### src/rtl/phase_diff_meter.sv
// Gated phase-lag meter: sums ref->meas intervals and ref periods per gate.
// Optional PHASE_DIFF_DEGLITCH_EN adds a 3-sample stability filter per input.

module phase_diff_edge #(
  parameter int unsigned SYNC_STAGES = 2
) (
  input  logic sys_clk,
  input  logic rst_n,
  input  logic sig,
  output logic rise
);

  logic [SYNC_STAGES-1:0] sync_q;
  logic                   lvl;
  logic                   lvl_q;

  always_ff @(posedge sys_clk or negedge rst_n) begin
    if (!rst_n) begin
      sync_q <= '0;
    end else begin
      sync_q <= {sync_q[SYNC_STAGES-2:0], sig};
    end
  end

`ifdef PHASE_DIFF_DEGLITCH_EN
  logic [1:0] hist_q;
  logic       filt_q;
  logic       smp;

  assign smp = sync_q[SYNC_STAGES-1];

  // level moves only once three consecutive samples agree
  always_comb begin
    lvl = filt_q;
    if (smp == hist_q[0] && smp == hist_q[1]) begin
      lvl = smp;
    end
  end

  always_ff @(posedge sys_clk or negedge rst_n) begin
    if (!rst_n) begin
      hist_q <= '0;
      filt_q <= 1'b0;
    end else begin
      hist_q <= {hist_q[0], smp};
      filt_q <= lvl;
    end
  end
`else
  assign lvl = sync_q[SYNC_STAGES-1];
`endif

  always_ff @(posedge sys_clk or negedge rst_n) begin
    if (!rst_n) begin
      lvl_q <= 1'b0;
      rise  <= 1'b0;
    end else begin
      lvl_q <= lvl;
      rise  <= lvl & ~lvl_q;
    end
  end

endmodule

module phase_diff_meter #(
  parameter int unsigned GATE_CYCLES = 400_000_000,
  parameter int unsigned ACC_W       = 40,
  parameter int unsigned CNT_W       = 32,
  parameter int unsigned SYNC_STAGES = 2
) (
  input  logic             sys_clk,
  input  logic             rst_n,
  input  logic             enable,
  input  logic             sig_ref,
  input  logic             sig_meas,
  output logic [ACC_W-1:0] phase_sum,
  output logic [ACC_W-1:0] period_sum,
  output logic [CNT_W-1:0] pair_cnt,
  output logic [CNT_W-1:0] miss_cnt,
  output logic             result_valid,
  output logic             overflow,
  output logic             busy
);

  localparam int unsigned GW = $clog2(GATE_CYCLES);
  localparam logic [GW-1:0] GATE_LAST = GW'(GATE_CYCLES - 1);
  localparam int unsigned SW =
    ((ACC_W > CNT_W) ? ACC_W : CNT_W) + 2;

  typedef enum logic [1:0] {
    IDLE,
    ARM,
    MEASURE,
    LATCH
  } state_t;

  // Returns {saturated, acc + cnt + 1}
  function automatic logic [ACC_W:0] acc_add(
    input logic [ACC_W-1:0] a,
    input logic [CNT_W-1:0] b
  );
    logic [SW-1:0] s;
    s = SW'(a) + SW'(b) + SW'(1);
    if (s > SW'({ACC_W{1'b1}})) begin
      acc_add = {1'b1, {ACC_W{1'b1}}};
    end else begin
      acc_add = {1'b0, s[ACC_W-1:0]};
    end
  endfunction

  function automatic logic [CNT_W:0] cnt_inc(
    input logic [CNT_W-1:0] c
  );
    if (&c) begin
      cnt_inc = {1'b1, c};
    end else begin
      cnt_inc = {1'b0, c + CNT_W'(1)};
    end
  endfunction

  logic ref_rise;
  logic meas_rise;

  phase_diff_edge #(
    .SYNC_STAGES (SYNC_STAGES)
  ) u_ref_edge (
    .sys_clk (sys_clk),
    .rst_n   (rst_n),
    .sig     (sig_ref),
    .rise    (ref_rise)
  );

  phase_diff_edge #(
    .SYNC_STAGES (SYNC_STAGES)
  ) u_meas_edge (
    .sys_clk (sys_clk),
    .rst_n   (rst_n),
    .sig     (sig_meas),
    .rise    (meas_rise)
  );

  state_t           state_q, state_d;
  logic [GW-1:0]    gate_q, gate_d;
  logic             anch_q, anch_d;
  logic             open_q, open_d;
  logic [CNT_W-1:0] per_q, per_d;
  logic [CNT_W-1:0] ivl_q, ivl_d;
  logic [ACC_W-1:0] ph_acc_q, ph_acc_d;
  logic [ACC_W-1:0] pe_acc_q, pe_acc_d;
  logic [CNT_W-1:0] pair_q, pair_d;
  logic [CNT_W-1:0] miss_q, miss_d;
  logic             ovf_q, ovf_d;

  logic [ACC_W:0]   ph_add;
  logic [ACC_W:0]   pe_add;
  logic [CNT_W:0]   per_inc;
  logic [CNT_W:0]   ivl_inc;
  logic [CNT_W:0]   pair_inc;
  logic [CNT_W:0]   miss_inc;
  logic             run;
  logic             clr;

  assign ph_add   = acc_add(ph_acc_q, ivl_q);
  assign pe_add   = acc_add(pe_acc_q, per_q);
  assign per_inc  = cnt_inc(per_q);
  assign ivl_inc  = cnt_inc(ivl_q);
  assign pair_inc = cnt_inc(pair_q);
  assign miss_inc = cnt_inc(miss_q);

  // the anchoring ref rise in ARM is gate cycle 0
  assign run = (state_q == MEASURE) ||
               (state_q == ARM && ref_rise);
  assign clr = (state_q == IDLE) ||
               (state_q == LATCH);

  assign busy = (state_q == ARM) ||
                (state_q == MEASURE);

  always_comb begin
    state_d = state_q;
    gate_d  = gate_q;
    unique case (state_q)
      IDLE: begin
        gate_d = '0;
        if (enable) state_d = ARM;
      end
      ARM: begin
        gate_d = ref_rise ? GW'(1) : '0;
        if (!enable) begin
          state_d = IDLE;
        end else if (ref_rise) begin
          state_d = MEASURE;
        end
      end
      MEASURE: begin
        if (gate_q == GATE_LAST) begin
          gate_d = '0;
        end else begin
          gate_d = gate_q + GW'(1);
        end
        if (!enable) begin
          state_d = IDLE;
        end else if (gate_q == GATE_LAST) begin
          state_d = LATCH;
        end
      end
      LATCH: begin
        gate_d  = '0;
        state_d = enable ? MEASURE : IDLE;
      end
      default: begin
        gate_d  = '0;
        state_d = IDLE;
      end
    endcase
  end

  always_comb begin
    anch_d   = anch_q;
    open_d   = open_q;
    per_d    = per_q;
    ivl_d    = ivl_q;
    ph_acc_d = ph_acc_q;
    pe_acc_d = pe_acc_q;
    pair_d   = pair_q;
    miss_d   = miss_q;
    ovf_d    = ovf_q;
    if (clr) begin
      anch_d   = 1'b0;
      open_d   = 1'b0;
      per_d    = '0;
      ivl_d    = '0;
      ph_acc_d = '0;
      pe_acc_d = '0;
      pair_d   = '0;
      miss_d   = '0;
      ovf_d    = 1'b0;
    end else if (run) begin
      if (anch_q) begin
        per_d = per_inc[CNT_W-1:0];
        ovf_d = ovf_d | per_inc[CNT_W];
      end
      if (open_q) begin
        ivl_d = ivl_inc[CNT_W-1:0];
        ovf_d = ovf_d | ivl_inc[CNT_W];
      end
      if (ref_rise) begin
        anch_d = 1'b1;
        per_d  = '0;
        ivl_d  = '0;
        if (anch_q) begin
          pe_acc_d = pe_add[ACC_W-1:0];
          ovf_d    = ovf_d | pe_add[ACC_W];
        end
        if (open_q) begin
          miss_d = miss_inc[CNT_W-1:0];
          ovf_d  = ovf_d | miss_inc[CNT_W];
        end
      end
      unique case (1'b1)
        (ref_rise && meas_rise): begin
          pair_d = pair_inc[CNT_W-1:0];
          ovf_d  = ovf_d | pair_inc[CNT_W];
          open_d = 1'b0;
        end
        (ref_rise && !meas_rise): begin
          open_d = 1'b1;
        end
        (meas_rise && !ref_rise && open_q): begin
          ph_acc_d = ph_add[ACC_W-1:0];
          pair_d   = pair_inc[CNT_W-1:0];
          ovf_d    = ovf_d | ph_add[ACC_W]
                   | pair_inc[CNT_W];
          open_d   = 1'b0;
        end
        default: begin
        end
      endcase
    end
  end

  always_ff @(posedge sys_clk or negedge rst_n) begin
    if (!rst_n) begin
      state_q  <= IDLE;
      gate_q   <= '0;
      anch_q   <= 1'b0;
      open_q   <= 1'b0;
      per_q    <= '0;
      ivl_q    <= '0;
      ph_acc_q <= '0;
      pe_acc_q <= '0;
      pair_q   <= '0;
      miss_q   <= '0;
      ovf_q    <= 1'b0;
    end else begin
      state_q  <= state_d;
      gate_q   <= gate_d;
      anch_q   <= anch_d;
      open_q   <= open_d;
      per_q    <= per_d;
      ivl_q    <= ivl_d;
      ph_acc_q <= ph_acc_d;
      pe_acc_q <= pe_acc_d;
      pair_q   <= pair_d;
      miss_q   <= miss_d;
      ovf_q    <= ovf_d;
    end
  end

  always_ff @(posedge sys_clk or negedge rst_n) begin
    if (!rst_n) begin
      phase_sum    <= '0;
      period_sum   <= '0;
      pair_cnt     <= '0;
      miss_cnt     <= '0;
      overflow     <= 1'b0;
      result_valid <= 1'b0;
    end else begin
      result_valid <= 1'b0;
      if (state_q == LATCH) begin
        phase_sum    <= ph_acc_q;
        period_sum   <= pe_acc_q;
        pair_cnt     <= pair_q;
        miss_cnt     <= miss_q;
        overflow     <= ovf_q;
        result_valid <= 1'b1;
      end
    end
  end

endmodule

### config.mk
export PLATFORM = ihp-sg13g2
export DESIGN_NAME = phase_diff_meter
export DESIGN_NICKNAME = d
export VERILOG_FILES = /design/src/rtl/phase_diff_meter.sv
export SDC_FILE = /design/constraint.sdc
export NUM_CORES = 1
export LEC_CHECK = 0
export BUFFER_PORTS_ARGS = -buffer_cell sg13g2_buf_1
export CORE_ASPECT_RATIO = 1.4
export CORE_MARGIN = 25
export CORE_UTILIZATION = 55
export DETAILED_ROUTE_END_ITERATION = 8
export PLACE_DENSITY = 0.75
export SYNTH_ARGS = -nofsm -noshare
export SYNTH_HDL_FRONTEND = slang
export SYNTH_SLANG_ARGS = --single-unit
### constraint.sdc
create_clock -name sys_clk -period 4.7 [get_ports sys_clk]
set_input_delay 0 -clock sys_clk [delete_from_list [all_inputs] [get_ports sys_clk]]
set_output_delay 0 -clock sys_clk [all_outputs]
set_load 0.005 [all_outputs]
==> flow_summary.ini, run 1 <==
[yosys]
syn_area_um2 = 41400
synth_top_area_cell = dfrbpq_1
ys_types = 40
synth_nets = 2644
synth_top_area_share = 0.468
synth_commonest_cells = dfrbpq_1, o21ai_1, nand2_1
synthTopCellsByArea = dfrbpq_1, o21ai_1, mux2_1
syn_avg_cell_area_um2 = 15.7
synth_most_common_cell = dfrbpq_1
ys_ff_latch = 396
syn_inst = 2639
ys_seq_area_frac = 0.468
ys_warn_count = 1
synthFlopType = dfrbpq_1

[hold_path]
worstHoldPathType = in2async

[global_routing]
grt_pass1_wl_mm = 120
gr-total-overflow = 0
antenna_found_initial = 0
grt_use_total = 0.0917
grt_pass1_vias = 17800
grt_max_degree = 9

[setup_path]
rr_worst_depth = 12
cp-end-kind = register
rr_startpoint = ivl_q[3]$_DFFE_PN0P_
crit_type = reg2reg
crit_arrival_ns = 3.23
rrSetupSlack_ns = 1.62
worst_setup_path_start_kind = register
regToRegEndpoint = ivl_q[16]$_DFFE_PN0P_
path_max_fanout = 8
required_ns = 4.85

[clock_network]
cts_buffer_depth = 3
insertion_delay_ns = 0.28
numCtsBuffers = 59
clock-sinks = 396
cts_setup_buffers = 0
clk_pin_slew_worst_paths_ns = 0.03
cts_hold_buf = 3
cts_root_buffer = buf_16
htreeDepth = 3
ctsResizeCount = 0
cts_tree = built

[sta]
post-route-period-util = 0.655
setup_violations = 0
grt_setup_unrepaired = no
hold_violations = 0
tightest_slew_ns = 0.447
fmax_mhz = 325
tns_ns = 0
drv_fanout = 0
fin_skew_ns = 0.00919
fin_crit_ns = 3.08
slew_headroom = 0.822
drv_slew = 0

[placement]
hpwl_mm = 58.7
gp_congestion = 0.515
port_buffers = 151

[job]
maxCapViolations = 0

[pwr]
total_power_mw = 7.89
p_per_area_nw_per_um2 = 181
p_leak_nw = 2180
vdd_drop_max_mv = 3.98

[cells_and_area]
drive_above_1_share = 0.0350
syn2layout_area_growth_pct = 5.18
layout.nets = 2714
diodes = 0
fillerInstances = 3840

[drt]
first_iter_violations = 1271
viasPerCell = 6.77
vias = 18400
drc = 0
route.final.wire_length_mm = 76.3
drt_first_pass_iters = 5
final_antenna_net_count = 0
wl_per_cell_um = 28.1

[floorplan]
ios = 152
placementRows = 85
taps = 0
core_region_area_um2 = 74300
die_w_um = 282
start_util = 0.557
die_area_um2 = 106000
die_h_um = 375

[run_status]
outcome = finished clean
-- how the worst max path moves through the flow --
stage	start	endpoint	slack, ns	depth (start not counted)
finish	ivl_q[3]$_DFFE_PN0P_	ivl_q[16]$_DFFE_PN0P_	1.62	12
global route	ivl_q[3]$_DFFE_PN0P_	ivl_q[16]$_DFFE_PN0P_	1.33	12
CTS	ivl_q[3]$_DFFE_PN0P_	ivl_q[16]$_DFFE_PN0P_	1.62	12
detailed placement	ivl_q[3]$_DFFE_PN0P_	ivl_q[24]$_DFFE_PN0P_	1.62	12
global placement	ivl_q[3]$_DFFE_PN0P_	ivl_q[26]$_DFFE_PN0P_	1.71	12
floorplan	per_q[9]$_DFFE_PN0P_	pe_acc_q[38]$_DFFE_PN0P_	2.40	18
-- flip-flops by register name (all words and copies together), names as in the netlist, 2 cells and up --
name	cells
gate_q	29
ivl_q	32
miss_cnt	32
miss_q	32
pair_cnt	32
pair_q	32
pe_acc_q	40
per_q	32
period_sum	40
ph_acc_q	40
phase_sum	40
state_q	2
u_meas_edge.sync_q	2
u_ref_edge.sync_q	2
-- layer usage --
layer / track usage / vias up / wire, um
Metal1: - / 9309 / -
Metal2: 0.235 / 8426 / 39900
Metal3: 0.139 / 632 / 32700
Metal4: 0.00187 / 6 / 3610
Metal5: 0 / - / 33
-- kinds of logic (layout without fill, tap and decap cells) --
family                    count (synthesis)  in the layout  share of synthesized area
and+or+nand+nor                         880            880                      0.186
AOI/OAI and AO/OA                       638            638                      0.152
buffers and inverters                   489            564                      0.102
DFF                                     396            396                      0.468
xor gates and xnor gates                143            143                     0.0501
muxes                                    93             93                     0.0408
-- report_power, final --
| group | switching, mW | internal, mW |
|---|---|---|
| clock network | 1.01 | 2.01 |
| registers | 0.0110 | 4.59 |
| logic | 0.197 | 0.0759 |
-- stage by stage --
| stage | setup WS, ns | hold WS (ns) | utilization | instances | instance area [um^2] |
|---|---|---|---|---|---|
| 4_1_cts | 1.62 | 0.108 | 0.586 | 2714 | 43600 |
| 6_report | 1.62 | 0.109 | 0.586 | 2714 | 43600 |
| 3_5_place_dp | 1.62 | 0.0899 | 0.546 | 2645 | 40600 |
| 3_3_place_gp | 1.71 | 0.0857 | 0.546 | 2645 | 40600 |
| 5_1_grt | 1.33 | 0.119 | 0.586 | 2714 | 43600 |
| 2_1_floorplan | 2.40 | 0.0322 | - | 2639 | 41400 |
-- area by class of cell --
type                            instances  area (um^2)  area share
Clock buffer                           65         2950      0.0676
Clock inverter                          1         10.9    0.000250
Inverter                              120          655      0.0150
Multi-Input combinational cell       1754        17800       0.408
Sequential cell                       396        19400       0.445
Timing Repair Buffer                  378         2770      0.0637
-- cell usage in the layout, fill, tap and decap left out, types with 48 or more instances in the layout --
| master | synthesis | final |
|---|---|---|
| nand2_1 | 229 | 229 |
| buf_16 | 3 | 65 |
| buf_1 | 219 | 373 |
| xor2_1 | 68 | 68 |
| dfrbpq_1 | 396 | 396 |
| xnor2_1 | 75 | 75 |
| a221oi_1 | 48 | 48 |
| nor2_1 | 202 | 202 |
| mux2_1 | 92 | 92 |
| nand4_1 | 50 | 50 |
| and2_1 | 64 | 64 |
| inv_1 | 119 | 119 |
| o21ai_1 | 376 | 376 |
| nor3_1 | 49 | 49 |
| a21oi_1 | 124 | 124 |
| nand3_1 | 101 | 101 |
-- critical path, stage by stage (launching register included) --
cell,delay [ns]
dfrbpq_1,0.27
and4_1,0.29
nand4_1,0.36
nor3_2,0.30
nor2b_1,0.26
and3_1,0.20
nand3_1,0.17
a21o_1,0.16
a21oi_1,0.27
buf_1,0.25
buf_1,0.22
o21ai_1,0.13
o21ai_1,0.05
(Power assumes the default switching activity.)
==> inputs of run 2 (changes only) <==
==> constraint.sdc (replaced) <==
create_clock -name sys_clk -period 3 [get_ports sys_clk]
set_input_delay 0 -clock sys_clk [delete_from_list [all_inputs] [get_ports sys_clk]]
set_output_delay 0 -clock sys_clk [all_outputs]
set_load 0.005 [all_outputs]
==> flow_summary.ini, run 2 (synthesis gave the netlist of run 1 again) <==
[clock_network]
cts_root_buffer = buf_16
cts_buffer_depth = 3
cts_setup_buffers = 0
numCtsBuffers = 59
ctsResizeCount = 0
clock-sinks = 396
insertion_delay_ns = 0.29
clk_pin_slew_worst_paths_ns = 0.02
cts_tree = built
htreeDepth = 3

[cells_and_area]
layout.nets = 2728
mostFrequentLayoutCells = dfrbpq_1, buf_1, o21ai_1, nand2_1, nor2_1
final_area_um2 = 43700
diodes = 0
fillerInstances = 3849
drive_above_1_share = 0.0378
seq_area_um2 = 19400
final_common_cell = dfrbpq_1
multi_input_area_um2 = 17800
syn2layout_area_growth_pct = 5.46

[floorplan]
core_region_area_um2 = 74300
die_area_um2 = 106000
placementRows = 85
taps = 0
die_h_um = 375
die_w_um = 282
ios = 152
start_util = 0.557

[placement]
place_ws_ns = 0.362
gp_congestion = 0.514
port_buffers = 151
dpl_cell_area_um2 = 40700
hpwl_mm = 59.9

[setup_path]
required_ns = 3.15
crit_arrival_ns = 2.91
rr_worst_depth = 13
rr_startpoint = pair_q[0]$_DFFE_PN0P_
critical_path.max_stage_delay_ns = 0.32
cp-end-kind = register
rrSetupSlack_ns = 0.24
critPathMostFrequentCell = buf_1
slowest_stage = nand4_1
worst_setup_path_start_kind = register
crit_type = reg2reg
regToRegEndpoint = pair_q[23]$_DFFE_PN0P_
path_max_fanout = 8
path_cells = and3_1 > nand4_1 > nor4_1 > and4_1 > nand4_1 > or4_1 > nor2b_1 > buf_1 > and2_1 > buf_1 > buf_1 > nand2_1 > o21ai_1

[hold_path]
worstHoldPathType = in2async

[drt]
final_antenna_net_count = 0
viasPerCell = 6.85
wl_per_cell_um = 28.6
first_iter_violations = 1409
route.final.wire_length_mm = 78.1
vias = 18700
drc = 0
drt_first_pass_iters = 5

[sta]
tns_ns = 0
tightest_slew_ns = 0.485
grt_setup_unrepaired = no
fin_skew_ns = 0.00880
post-route-period-util = 0.920
timing.hold.ws_ns = 0.0825
fin_crit_ns = 2.76
fmax_mhz = 362
slew_headroom = 0.807
hold_violations = 0
drv_fanout = 0
drv_slew = 0
setup_violations = 0
layout_setup_ws_ns = 0.239

[global_routing]
grt_pass1_wl_mm = 122
antenna_found_initial = 0
grt_max_degree = 9
grt_pass1_vias = 17900
gr-total-overflow = 0
grt_use_total = 0.0935

[pwr]
vdd_drop_max_mv = 5.99
p_leak_nw = 2170
p_per_area_nw_per_um2 = 283

[run_status]
outcome = finished clean

[job]
maxCapViolations = 0
run 2: stage by stage:
stage          instances  power (mW)   util
6_report            2728        12.4  0.588
3_3_place_gp        2659        7.68  0.547
2_1_floorplan       2639        7.54      -
4_1_cts             2728        12.4  0.588
3_5_place_dp        2659        7.69  0.547
5_1_grt             2728        12.7  0.588
run 2: repair_timing:
action                                  in CTS  in global routing
endpoints found under the setup margin       0                  0
hold buffers                                 3                  0
endpoints found under the hold margin        4                  0
run 2: routing by layer:
metal   wire [um]  global-route usage  vias to the layer above
Metal1          -                   -                     9362
Metal2      40700               0.238                     8679
Metal3      33300               0.141                      636
Metal4       4050             0.00437                        6
Metal5         49                   0                        -
run 2: report_power, final:
group | internal, mW | total (mW) | switching (mW)
Combinational | 0.122 | 0.432 | 0.310
Sequential | 7.19 | 7.21 | 0.0215
Clock | 3.15 | 4.74 | 1.59
run 2: how the worst max path moves through the flow:
stage	from	to	slack (ns)
final	pair_q[0]$_DFFE_PN0P_	pair_q[23]$_DFFE_PN0P_	0.24
after detailed placement	ivl_q[1]$_DFFE_PN0P_	ivl_q[3]$_DFFE_PN0P_	0.36
after floorplan	per_q[9]$_DFFE_PN0P_	pe_acc_q[38]$_DFFE_PN0P_	0.70
after global routing	pair_q[0]$_DFFE_PN0P_	pair_q[18]$_DFFE_PN0P_	0.08
after global placement	pair_q[0]$_DFFE_PN0P_	pair_q[18]$_DFFE_PN0P_	0.37
after CTS	pair_q[0]$_DFFE_PN0P_	pair_q[18]$_DFFE_PN0P_	0.30
run 2: final cells by class:
| class | count | area share |
|---|---|---|
| sequential | 396 | 0.444 |
| multi-input combinational | 1754 | 0.407 |
| clock buffer | 65 | 0.0675 |
| timing repair buffer | 392 | 0.0661 |
| inverter | 120 | 0.0150 |
| clock inverter | 1 | 0.000249 |
run 2: worst max-delay path, delay by kind of cell (launching register included):
| kind | cells | cell delay [ns] |
|---|---|---|
| compound gates | 1 | 0.07 |
| flops | 1 | 0.24 |
| buf+inv | 3 | 0.48 |
| simple gates | 9 | 1.83 |
